--- src/rtl/counter_b4_pkg.sv ---
// Shared definitions for the 4-bit mode counter and its receiving-end monitor.
package counter_b4_pkg;

  localparam logic [1:0] MODE_UP  = 2'b00;
  localparam logic [1:0] MODE_DN  = 2'b01;
  localparam logic [1:0] MODE_UP3 = 2'b10;
  localparam logic [1:0] MODE_LD  = 2'b11;

  typedef enum logic [1:0] {
    UNSYNC = 2'd0,
    TRACK  = 2'd1,
    FAULT  = 2'd2
  } mon_state_e;

  // Bit positions inside mon_err_code.
  localparam int ERR_Q    = 0;
  localparam int ERR_RCO  = 1;
  localparam int ERR_LOAD = 2;

endpackage

--- src/rtl/counter_b4_model.sv ---
// Combinational next-state predictor of the 4-bit mode counter (reset > enable > mode).
module counter_b4_model
  import counter_b4_pkg::*;
(
  input  logic       rst,
  input  logic       en,
  input  logic [1:0] mode,
  input  logic [3:0] d,
  input  logic [3:0] q,
  output logic [3:0] q_nxt,
  output logic       rco_nxt,
  output logic       load_nxt
);

  always_comb begin
    q_nxt    = q;
    rco_nxt  = 1'b0;
    load_nxt = 1'b0;
    if (rst) begin
      q_nxt = 4'd0;
    end else if (en) begin
      case (mode)
        MODE_UP: begin
          q_nxt   = q + 4'd1;
          rco_nxt = (q == 4'hF);
        end
        MODE_DN: begin
          q_nxt   = q - 4'd1;
          rco_nxt = (q == 4'h0);
        end
        MODE_UP3: begin
          q_nxt   = q + 4'd3;
          rco_nxt = (q >= 4'hD);
        end
        default: begin
          q_nxt    = d;
          load_nxt = 1'b1;
        end
      endcase
    end
  end

endmodule

--- src/rtl/counter_b4_monitor.sv ---
// Passive checker beside the 4-bit mode counter: predicts Q/rco/load one edge ahead,
// compares against the counter's outputs, and counts mismatches and rco pulses.
module counter_b4_monitor
  import counter_b4_pkg::*;
#(
  parameter int ERR_W  = 8,
  parameter int WRAP_W = 8
) (
  input  logic              b4_clk,
  input  logic              b4_reset_mon,
  input  logic              b4_reset,
  input  logic              b4_enable,
  input  logic [1:0]        b4_mode,
  input  logic [3:0]        b4_D,
  input  logic [3:0]        b4_Q,
  input  logic              b4_rco,
  input  logic              b4_load,
  output logic              mon_synced,
  output logic              mon_error,
  output logic [2:0]        mon_err_code,
  output logic [ERR_W-1:0]  mon_err_count,
  output logic [WRAP_W-1:0] mon_wrap_count,
  output logic [3:0]        mon_expected_q
);

  mon_state_e        state_q, state_d;
  logic [3:0]        exp_cnt_q, exp_cnt_d;
  logic              exp_rco_q, exp_rco_d;
  logic              exp_load_q, exp_load_d;
  logic              synced_q, synced_d;
  logic              error_q, error_d;
  logic [2:0]        err_code_q, err_code_d;
  logic [ERR_W-1:0]  err_count_q, err_count_d;
  logic [WRAP_W-1:0] wrap_count_q, wrap_count_d;

  logic [3:0] mdl_q;
  logic       mdl_rco;
  logic       mdl_load;
  logic [2:0] mis;
  logic       seed;
  logic       take;

  counter_b4_model u_model (
    .rst      (b4_reset),
    .en       (b4_enable),
    .mode     (b4_mode),
    .d        (b4_D),
    .q        (b4_Q),
    .q_nxt    (mdl_q),
    .rco_nxt  (mdl_rco),
    .load_nxt (mdl_load)
  );

  always_comb begin
    mis           = 3'b000;
    mis[ERR_Q]    = (b4_Q != exp_cnt_q);
    mis[ERR_RCO]  = (b4_rco != exp_rco_q);
    mis[ERR_LOAD] = (b4_load != exp_load_q);
    seed          = b4_reset | (b4_enable & (b4_mode == MODE_LD));

    take         = 1'b0;
    state_d      = state_q;
    exp_cnt_d    = exp_cnt_q;
    exp_rco_d    = exp_rco_q;
    exp_load_d   = exp_load_q;
    error_d      = error_q;
    err_code_d   = err_code_q;
    err_count_d  = err_count_q;
    wrap_count_d = wrap_count_q + {{(WRAP_W-1){1'b0}}, b4_rco};

    case (state_q)
      UNSYNC: begin
        // Only a reset or a load makes the counter value knowable.
        if (seed) begin
          state_d = TRACK;
          take    = 1'b1;
        end
      end
      TRACK: begin
        take = 1'b1;
        if (|mis) begin
          state_d    = FAULT;
          error_d    = 1'b1;
          err_code_d = mis;
          if (~&err_count_q) begin
            err_count_d = err_count_q + {{(ERR_W-1){1'b0}}, 1'b1};
          end
        end
      end
      FAULT: begin
        state_d = TRACK;
        take    = 1'b1;
      end
      default: state_d = UNSYNC;
    endcase

    if (take) begin
      exp_cnt_d  = mdl_q;
      exp_rco_d  = mdl_rco;
      exp_load_d = mdl_load;
    end
    synced_d = (state_d != UNSYNC);
  end

  always_ff @(posedge b4_clk or posedge b4_reset_mon) begin
    if (b4_reset_mon) begin
      state_q      <= UNSYNC;
      exp_cnt_q    <= 4'd0;
      exp_rco_q    <= 1'b0;
      exp_load_q   <= 1'b0;
      synced_q     <= 1'b0;
      error_q      <= 1'b0;
      err_code_q   <= 3'b000;
      err_count_q  <= '0;
      wrap_count_q <= '0;
    end else begin
      state_q      <= state_d;
      exp_cnt_q    <= exp_cnt_d;
      exp_rco_q    <= exp_rco_d;
      exp_load_q   <= exp_load_d;
      synced_q     <= synced_d;
      error_q      <= error_d;
      err_code_q   <= err_code_d;
      err_count_q  <= err_count_d;
      wrap_count_q <= wrap_count_d;
    end
  end

  assign mon_synced     = synced_q;
  assign mon_error      = error_q;
  assign mon_err_code   = err_code_q;
  assign mon_err_count  = err_count_q;
  assign mon_wrap_count = wrap_count_q;
  assign mon_expected_q = exp_cnt_q;

endmodule

--- config.mk ---
export PLATFORM = asap7
export DESIGN_NAME = counter_b4_monitor
export DESIGN_NICKNAME = d
export VERILOG_FILES = /design/src/rtl/counter_b4_pkg.sv /design/src/rtl/counter_b4_model.sv /design/src/rtl/counter_b4_monitor.sv
export SDC_FILE = /design/constraint.sdc
export NUM_CORES = 1
export LEC_CHECK = 0
export ABC_AREA = 1
export ABC_CLOCK_PERIOD_IN_PS = 500
export BUFFER_PORTS_ARGS = -buffer_cell BUFx2_ASAP7_75t_R
export CAP_MARGIN = 20
export CELL_PAD_IN_SITES_DETAIL_PLACEMENT = 1
export CELL_PAD_IN_SITES_GLOBAL_PLACEMENT = 1
export CORE_MARGIN = 1.2
export CORE_UTILIZATION = 40
export CORNER = WC
export CTS_CLUSTER_SIZE = 10
export DETAILED_ROUTE_END_ITERATION = 8
export PLACE_DENSITY_LB_ADDON = 0.1
export SLEW_MARGIN = 10
export SYNTH_ARGS = -nofsm -noshare
export SYNTH_HDL_FRONTEND = slang
export SYNTH_HIERARCHICAL = 1
export SYNTH_MINIMUM_KEEP_SIZE = 0
export SYNTH_SLANG_ARGS = --single-unit
--- constraint.sdc ---
# times in ps, capacitances in fF
create_clock -name b4_clk -period 500 [get_ports b4_clk]
set_input_delay 50 -clock b4_clk [delete_from_list [all_inputs] [get_ports b4_clk]]
set_output_delay 50 -clock b4_clk [all_outputs]
set_load 2 [all_outputs]
After elaboration in Yosys (flattened, before gate mapping)
Cells that the tools add are included.
Widths: inputs -> output; s select.
{"block": "word_totals", "regBits": 29, "latch_bits": 0, "ramBits": 0, "mem_bits_ro": 0, "inputBits": 16, "output_inout_bits": 25, "elab_cells": 51, "n_memories": 0}
{"block": "op_classes", "add_sub_neg": 5, "multipliers": 0, "div_mod_pow": 0, "n_lt_le_gt_ge": 1, "eq_ne": 9, "shift": 0, "mux": 14, "bitwise_logic": 3, "reduce_logical": 10}
{"cell": "$pmux 4 s3", "count": 1}
{"cell": "$add 8x1->8", "count": 1}
{"cell": "$add 8x1->8 const B", "count": 1}
{"cell": "$mux 4", "count": 2}
{"cell": "$reduce_and 8->1", "count": 1}
{"cell": "$eq 2x2->1 const B", "count": 3}
{"cell": "$mux 1", "count": 6}
{"cell": "$pmux 2 s3", "count": 1}
{"cell": "$reduce_or 3->1", "count": 2}
{"cell": "$add 4x1->4 const B", "count": 1}
{"cell": "$add 4x2->4 const B", "count": 1}
{"cell": "$eq 2x1->1 const B", "count": 2}
{"cell": "$eq 4x4->1 const B", "count": 1}
{"cell": "$ge 4x4->1 const B", "count": 1}
{"cell": "$logic_not 2->1", "count": 2}
{"cell": "$logic_not 4->1", "count": 1}
{"cell": "$mux 2", "count": 2}
{"cell": "$ne 4x4->1", "count": 1}
{"cell": "$sub 4x1->4 const B", "count": 1}
{"cell": "$pmux 1 s3", "count": 1}
{"cell": "$reduce_and 3->1", "count": 1}
{"cell": "$ne 1x1->1", "count": 2}
{"cell": "$pmux 1 s2", "count": 1}
{"cell": "$reduce_and 2->1", "count": 1}
{"cell": "5 further kinds", "count": 5}

Longest topological paths before layout
Gate-level depths: netlist of the first run.
{"block": "logic_depth", "word_depth": 6, "depth_mapped": 9, "depth_no_buf": 9}

Cells and area by module
Netlist of the first run, hierarchy kept.
{"module": "counter_b4_monitor", "instances": 1, "cells_per_inst": 165, "area_each_um2": 24.699, "seq_area_each_um2": 10.993}
{"module": "counter_b4_model", "instances": 1, "cells_per_inst": 49, "area_each_um2": 4.622, "seq_area_each_um2": 0.000}

Least setup slack after synthesis of the first run
No wires, ideal clock.
{"block": "synth_path", "path_type": "reg-to-reg", "from": "reg exp_cnt_q[2] (netlist: mon_expected_q[2])", "to": "reg err_count_q[0] (netlist: mon_err_count[0])", "setup_ps": 36.7, "arrival_time_ps": 340.6, "required_time_ps": 463.3, "slack_ps": 122.7, "path_stages_with_launch": 8, "n_path_buf": 1, "synth_period_minus_slack_ps": 377.3, "cell_sequence": "DFFASRHQNx1 -> XOR2x2 -> NAND2x2 -> NOR2x2 -> AOI21x1 -> BUFx12f -> NAND3x1 -> NAND2x2"}
{"block": "synth_via", "elab_chain_cells": 3}
{"element": "start: declaration", "line_no": "counter_b4_monitor.sv:27", "source": "logic [3:0] exp_cnt_q, exp_cnt_d;"}
{"element": "start signal: assignment", "line_no": "counter_b4_monitor.sv:118", "source": "exp_cnt_q <= exp_cnt_d;"}
{"element": "$ne 4x4->1", "line_no": "counter_b4_monitor.sv:56", "source": "mis[ERR_Q] = (b4_Q != exp_cnt_q);"}
{"element": "$reduce_or 3->1", "line_no": "counter_b4_monitor.sv:81", "source": "if (|mis) begin"}
{"element": "$reduce_and 3->1 (no source line)"}
{"element": "end signal: assignment", "line_no": "counter_b4_monitor.sv:124", "source": "err_count_q <= err_count_d;"}
{"element": "end: declaration", "line_no": "counter_b4_monitor.sv:33", "source": "logic [ERR_W-1:0] err_count_q, err_count_d;"}
No other way between the ends.
A chain may end at the register's enable or synchronous reset.

Final worst setup path of the first run
{"block": "layout_path", "from": "reg err_count_q[0] (netlist: mon_err_count[0])", "to": "reg err_count_q[6] (netlist: mon_err_count[6])"}
{"block": "layout_via", "elab_chain_cells": 3, "elab_cells_between_ends": 4, "classes_between": "add/sub: 1; bitwise: 1; reduce/logical: 2"}
{"element": "parallel branches: the longest is 3 deep, another holds $add 8x1->8"}
Several ways; the timed one is not identified.

==> impl_metrics.toml, run 1 <==
[power_and_ir_drop]
swShare = 0.409
seq_power_share = 0.317
p_per_area_nw_per_um2 = 9480
combPwrFrac = 0.554
peakVddDrop_mv = 2.34
p_leak_uw = 0.316
power_switching_uw = 138
clkPwrFrac = 0.128
intPower_uw = 200

[placed_design]
gp_congestion = 0.524
portBuffers = 40
dp_hpwl_um = 409
pre_cts_ws_ps = 79.7

[job]
maxCapViolations = 0

[timing]
rsz0062_at_grt = "false"
setup_viol = 0
tightestPinTransition_ps = 200
timing.fmax_mhz = 2360
relSlewSlack = 0.374
timing.final.ws_setup_ps = 76.5
fin_tns_setup_ps = 0
slew_viol_final = 0
finalCritPeriodShare = 0.847
min_period_ps = 423
fin_worst_skew_ps = 7.43
finalHoldViolCount = 0

[yosys]
syn-cell-area_um2 = 29.3
async_flop_share = 1.00
yosysTopAreaCell = "DFFASRHQNx1"
synthAdderAreaFrac = 0.00696
synth_top_area_share = 0.375
synth_comb_area_leader = "simple AND/OR/NAND/NOR gates"
syn_avg_cell_area_um2 = 0.137
yosysWarningCount = 33
yosys-top-cells-count = "INVx1 (39), DFFASRHQNx1 (29), NAND2x1 (22)"
synth_cells = 214
netlist-cell-type-count = 26
synth_ff_type = "DFFASRHQNx1"
yosys.area_share.simple = 0.246
yosysMostFrequentCell = "INVx1"
synth_compound_area_frac = 0.153
synth_xor_area_frac = 0.137
ys_seq_area_frac = 0.375
ys_ff_latch = 29
synthTopCellsByArea = "DFFASRHQNx1 (37%), XOR2x2 (9.8%), NAND2x1 (6.6%)"

[clock_network]
cts_root_buf = "BUFx2"
htree_levels = 2
cts.path.max_buffers = 2
cts.sinks = 29
clk_pin_slew_ps = 47
postCtsSetupBuffers = 0
cts_hold_buf = 0
postCtsResizedCells = 0
cts_tree = "done"
worstSkewPairLatency_ps = 73
cts_buffers = 5

[worst_setup_path]
reg2reg_from = "mon_err_count[0]"
cp_max_fo = 8
r2r_cells = 5
r2r_end = "mon_err_count[6]"
cp.arrival_ps = 491
critical_path_required_ps = 567
startpoint_type = "flop"
cp-end-kind = "flop"
path_class = "reg -> reg"
ff2ff_setup_slack_ps = 77

[hold_path]
worstHoldStart = "b4_rco"
worstHoldPathType = "in -> reg"
min_path_cells = 2
holdPathEnd = "mon_wrap_count[0]"

[route]
antenna_left = 0
dr.pass1.iters = 3
drt_iter0_markers = 14
vias = 1907
wl_per_cell_um = 1.47
drt-total-wl_um = 511
viasPerCell = 5.48
drc = 0

[global_routing]
globalRoutem4Util = 0.0225
grt_pass1_wl_um = 866
grt_max_degree = 30
track_usage = 0.0547
grt_util_m2 = 0.123
top_usage_layer = "M2"
gr-total-overflow = 0
grt_pass1_vias = 1875
grtUsagem3 = 0.102

[layout]
drive_above_1_share = 0.360
antennaDiodeCount = 0
nNetsFinal = 302
areaGrowthSynthToFinish_pct = 21.8
fin_util = 0.503

[outcome]
status = "finished, final reports clean"

[floorplanning]
dieHeight_um = 11.0
ios = 41
num_rows = 31
core_area_um2 = 71.0
die_area_um2 = 120
start_util = 0.413
chipWidth_um = 11.0
[layout make-up]
cell class	count	area [um2]
fill	523	35.3
multi-input combinational	138	15.9
sequential	29	11.0
timing repair buffer	41	2.99
inverter	41	1.84
tap	62	1.81
tie	29	1.27
clock buffer	8	0.919
[power groups by stage]
stage	clock network [uW]	registers, uW	logic (uW)
after floorplan	0	107	159
after global placement	0	109	189
after detailed placement	0	109	189
after CTS	44.6	108	190
after global routing	46.2	109	199
final	43.5	107	188
[metrics by stage]
| stage | total power (uW) | hold WS [ps] | instance area, um2 | std cells |
|---|---|---|---|---|
| 5_1_grt | 354 | 11.2 | 35.7 | 348 |
| 6_report | 338 | 17.6 | 35.7 | 348 |
| 3_3_place_gp | 298 | 81.5 | 34.8 | 340 |
| 3_5_place_dp | 299 | 82.8 | 34.8 | 340 |
| 4_1_cts | 343 | 13.7 | 35.7 | 348 |
| 2_1_floorplan | 266 | 69.4 | 30.5 | 242 |
[routing by layer]
layer / vias to the layer above / routed length, um / share of wire
M4: 21 / 35 / 0.068
M2: 1063 / 221 / 0.43
M1: 767 / - / -
M5: 0 / 22 / 0.043
M7: - / 0 / 0
M3: 56 / 232 / 0.45
M6: 0 / 0 / 0
[logic make-up after synthesis]
kind of cell,Yosys count
and+or+nand+nor,70
buffers and inverters,46
AOI/OAI and AO/OA,42
DFF,29
xor gates and xnor gates,25
adders and majority gates,1
other,1
[registers in the layout, summed over array words and instances, names as in the netlist]
| name | flops |
|---|---|
| mon_err_count | 8 |
| mon_wrap_count | 8 |
| mon_expected_q | 4 |
| mon_err_code | 3 |
| state_q | 2 |
| exp_load_q | 1 |
| exp_rco_q | 1 |
| mon_error | 1 |
| mon_synced | 1 |
[worst max path at each step]
stage / startpoint / endpoint / slack [ps] / cells after the start
2_1_floorplan: mon_expected_q[2] / mon_err_count[0] / 123 / 7
3_3_place_gp: mon_err_count[0] / mon_err_count[0] / 86 / 5
3_5_place_dp: mon_err_count[0] / mon_err_count[0] / 80 / 5
4_1_cts: mon_err_count[0] / mon_err_count[6] / 77 / 5
5_1_grt: mon_err_count[0] / mon_err_count[6] / 59 / 5
6_report: mon_err_count[0] / mon_err_count[6] / 77 / 5
[cell usage in the layout, fill, tap and decap left out, drive strengths merged]
master     count
XNOR2          7
XOR2          18
DFFASRHQN     29
AOI21          7
OR2            1
AND3           6
OAI21         13
FA             1
AO21           9
OR4            1
TIEHI         29
NAND3          7
OR5            1
OA211          2
INV           41
OA21          11
BUF           49
NAND2         27
NOR2          23
AND2           4
[critical path, stage by stage, from the launching register on]
cell and delay (ps):
DFFASRHQNx1 124, NOR2x1 56, AND3x1 106, INVx2 64, NAND3x1 50, NAND2x2 16
No activity file was read; power rests on OpenSTA's default activity.
==> run 2: changes to the inputs <==
Settings changed: ABC_CLOCK_PERIOD_IN_PS 500 to 429.
Clock period 500 ps to 429 ps, I/O delays scaled along.
==> impl_metrics.toml, run 2 (synthesis results as in run 1) <==
[timing]
timing.fmax_mhz = 2550
setup_viol = 0
fin_worst_skew_ps = 7.46
tightestPinTransition_ps = 193
rsz0062_at_grt = "false"
timing.final.ws_setup_ps = 36.5
fin_tns_setup_ps = 0
min_period_ps = 392
slew_viol_final = 0
finalHoldViolCount = 0
finalCritPeriodShare = 0.915
relSlewSlack = 0.396

[clock_network]
postCtsResizedCells = 0
cts_root_buf = "BUFx2"
cts_buffers = 5
cts_tree = "done"
htree_levels = 2
cts.path.max_buffers = 2
clk_pin_slew_ps = 47
cts_hold_buf = 0
worstSkewPairLatency_ps = 74
cts.sinks = 29
postCtsSetupBuffers = 0

[route]
wl_per_cell_um = 1.46
viasPerCell = 5.40
drt-m2-wl_um = 215
wl_m3_um = 240
drc = 0
dr_wl_m4_um = 39
drt_iter0_markers = 17
antenna_left = 0
dr.pass1.iters = 2
vias = 1894
drt-total-wl_um = 514

[global_routing]
track_usage = 0.0553
grt_pass1_vias = 1848
gr-total-overflow = 0
grt_max_degree = 30
grt_pass1_wl_um = 862

[power_and_ir_drop]
peakVddDrop_mv = 2.44
p_leak_uw = 0.319
p_per_area_nw_per_um2 = 11000

[placed_design]
pre_cts_ws_ps = 40.4
dp.cells = 343
dp_hpwl_um = 418
gp_congestion = 0.515
portBuffers = 40

[floorplanning]
chipWidth_um = 11.0
num_rows = 31
dieHeight_um = 11.0
die_area_um2 = 120
start_util = 0.413
ios = 41
core_area_um2 = 71.0

[worst_setup_path]
cp-end-kind = "flop"
cp_max_fo = 9
path_class = "reg -> reg"
critical_path_required_ps = 474
startpoint_type = "flop"
cp.arrival_ps = 437

[layout]
final_common_cell = "BUFx2"
antennaDiodeCount = 0
areaGrowthSynthToFinish_pct = 22.3
nNetsFinal = 305
stdcell_count = 351
layout_common_cells = "BUFx2 (49), INVx1 (38), DFFASRHQNx1 (29), TIEHIx1 (29), NAND2x1 (22)"
drive_above_1_share = 0.367

[hold_path]
worstHoldPathType = "in -> async"

[job]
maxCapViolations = 0

[outcome]
status = "finished, final reports clean"
run 2: report_power, final:
group | leakage, uW | internal, uW | switching (uW)
combinational | 0.236 | 105 | 116
clock | 0.0141 | 26.3 | 21.9
sequential | 0.0694 | 101 | 23.4
total | 0.319 | 232 | 162
run 2: final timing paths:
kind,end,slack [ps],cells past startpoint,start
setup / recovery,mon_err_count[1],37,6,mon_expected_q[2]
hold / removal,mon_error,7,2,b4_reset_mon
setup reg to reg,mon_err_count[1],37,6,mon_expected_q[2]
hold reg to reg,mon_err_code[1],80,1,mon_err_code[1]
max in group asynchronous,mon_err_count[2],370,2,b4_reset_mon
min in group b4_clk,mon_wrap_count[0],11,2,b4_rco
run 2: layer usage:
metal | GRT usage | up-vias | share of wire
M7 | 0 | - | 0
M6 | 0 | 0 | 0
M5 | 0.0188 | 0 | 0.035
M4 | 0.0205 | 23 | 0.076
M3 | 0.105 | 65 | 0.47
M2 | 0.126 | 1033 | 0.42
M1 | - | 773 | -
run 2: final cells by class:
type / instances / area [um2]
clock buffers: 8 / 0.846
fillers: 526 / 35.1
inverters: 41 / 1.84
multi-input cells: 138 / 15.9
flip-flops and latches: 29 / 11.0
well taps: 62 / 1.81
tie cells: 29 / 1.27
repair buffers: 44 / 3.22
run 2: worst max-delay path: stages (launching register included):
cell and delay, ps:
DFFASRHQNx1 115, XNOR2x2 67, NOR2x1 19, NAND2x1 21, OAI21x1 75, OAI21x1 41, NAND2x2 25
run 2: through the flow:
step	hold WS, ps	instance area (um2)	total power [uW]	util
floorplan	62.3	30.5	310	-
global placement	82.4	35.0	349	0.494
detailed placement	83.2	35.0	351	0.494
CTS	8.54	35.9	399	0.505
global route	5.70	35.9	414	0.505
finish	7.43	35.9	394	0.505
==> run 3: changes to the inputs <==
Settings changed: GPL_TIMING_DRIVEN set to 0.
==> impl_metrics.toml, run 3 (synthesis results as in run 1) <==
[outcome]
status = "finished, final reports clean"

[route]
antenna_left = 0
wl_m3_um = 237
viasPerCell = 5.28
drt-m2-wl_um = 216
drc = 0
dr.pass1.iters = 2
drt-total-wl_um = 507
wl_per_cell_um = 1.43
drt_iter0_markers = 27
dr_wl_m4_um = 30
vias = 1870

[global_routing]
track_usage = 0.0560
gr-total-overflow = 0
grt_pass1_wl_um = 871
grt_max_degree = 16
grt_pass1_vias = 1915

[worst_setup_path]
startpoint_type = "flop"
critical_path_required_ps = 475
cp-end-kind = "flop"
reg2reg_from = "mon_expected_q[2]"
cp_max_fo = 10
r2r_cells = 7
cp.arrival_ps = 450
ff2ff_setup_slack_ps = 24
r2r_end = "mon_err_count[6]"
path_class = "reg -> reg"

[floorplanning]
die_area_um2 = 120
chipWidth_um = 11.0
num_rows = 31
dieHeight_um = 11.0
ios = 41
start_util = 0.413
core_area_um2 = 71.0

[clock_network]
worstSkewPairLatency_ps = 74
clk_pin_slew_ps = 46
cts.sinks = 29
htree_levels = 2
cts.path.max_buffers = 2
cts_root_buf = "BUFx2"
postCtsSetupBuffers = 0
cts_buffers = 5
cts_tree = "done"

[layout]
antennaDiodeCount = 0
stdcell_count = 354
nNetsFinal = 308
fin_util = 0.514
areaGrowthSynthToFinish_pct = 24.4
nFillCells = 511
final_common_cell = "BUFx2"
layout_common_cells = "BUFx2 (49), INVx1 (38), DFFASRHQNx1 (29), TIEHIx1 (29), NAND2x1 (22)"
drive_above_1_share = 0.373

[hold_path]
holdPathEnd = "mon_wrap_count[0]"
worstHoldPathType = "in -> reg"
min_path_cells = 2
worstHoldStart = "b4_rco"

[power_and_ir_drop]
p_per_area_nw_per_um2 = 11000
p_leak_uw = 0.332
peakVddDrop_mv = 2.76

[placed_design]
portBuffers = 40
dp_hpwl_um = 413
gp_congestion = 0.530
dp.cells = 345

[timing]
fin_worst_skew_ps = 6.45
setup_viol = 0
fin_tns_setup_ps = 0
timing.fmax_mhz = 2470
rsz0062_at_grt = "false"
finalCritPeriodShare = 0.943
relSlewSlack = 0.509
tightestPinTransition_ps = 157
slew_viol_final = 0
finalHoldViolCount = 0
min_period_ps = 405
finalHoldWorstSlack_ps = 8.53

[job]
maxCapViolations = 0
-- run 3: cell count changes in the layout (fill, tap and decap cells not counted), sizes merged --
cell / delta
BUF: +3
-- run 3: layer usage --
metal,up-vias,track usage,part of all wire
M2,1002,0.127,0.43
M6,0,0,0
M1,779,-,-
M4,22,0.0205,0.059
M3,67,0.105,0.47
M7,-,0,0
M5,0,0.0226,0.043
-- run 3: layout make-up --
| cell class | instances | area [um2] | area share |
|---|---|---|---|
| inverter | 41 | 1.84 | 0.0504 |
| tie | 29 | 1.27 | 0.0348 |
| tap | 62 | 1.81 | 0.0496 |
| multi-input combinational | 138 | 15.9 | 0.436 |
| timing repair buffer | 42 | 3.19 | 0.0875 |
| clock buffer | 8 | 0.919 | 0.0252 |
| sequential | 29 | 11.0 | 0.301 |
| buffer | 5 | 0.569 | 0.0156 |
-- run 3: per-stage QoR --
step	worst slack, ps	power (uW)	cell area, um2
final	24.4	402	36.5
after global routing	8.60	420	36.5
after CTS	23.2	407	36.5
after detailed placement	29.5	356	35.5
after global placement	29.8	353	35.3
after floorplan	51.7	310	30.5
-- run 3: repair_timing --
item | CTS | global route
hold buffers | 1 | 0
gates resized for setup | 0 | 0
endpoints found under the hold margin | 14 | 0
-- run 3: report_power, final --
| part | internal [uW] | switching [uW] | total, uW |
|---|---|---|---|
| Combinational | 109 | 117 | 226 |
| Sequential | 101 | 24.2 | 125 |
| Clock | 29.1 | 21.9 | 51.0 |
| Total | 239 | 163 | 402 |
-- run 3: critical path, cell delays in order (launching register included) --
cell         delay [ps]
DFFASRHQNx1         124
XOR2x2               61
NAND2x2              22
NOR2x2               21
AOI21x1              57
BUFx12f              50
NAND3x1              21
NAND2x2              18
-- run 3: worst max-delay path by stage --
stage / startpoint / to / slack, ps / cells past startpoint
floorplan: mon_expected_q[2] / mon_err_count[0] / 52 / 7
detailed placement: mon_expected_q[3] / mon_err_count[1] / 30 / 6
global placement: mon_expected_q[3] / mon_err_count[1] / 30 / 6
CTS: mon_expected_q[3] / mon_err_count[6] / 23 / 6
global route: mon_expected_q[3] / mon_err_count[5] / 9 / 6
finish: mon_expected_q[2] / mon_err_count[6] / 24 / 7
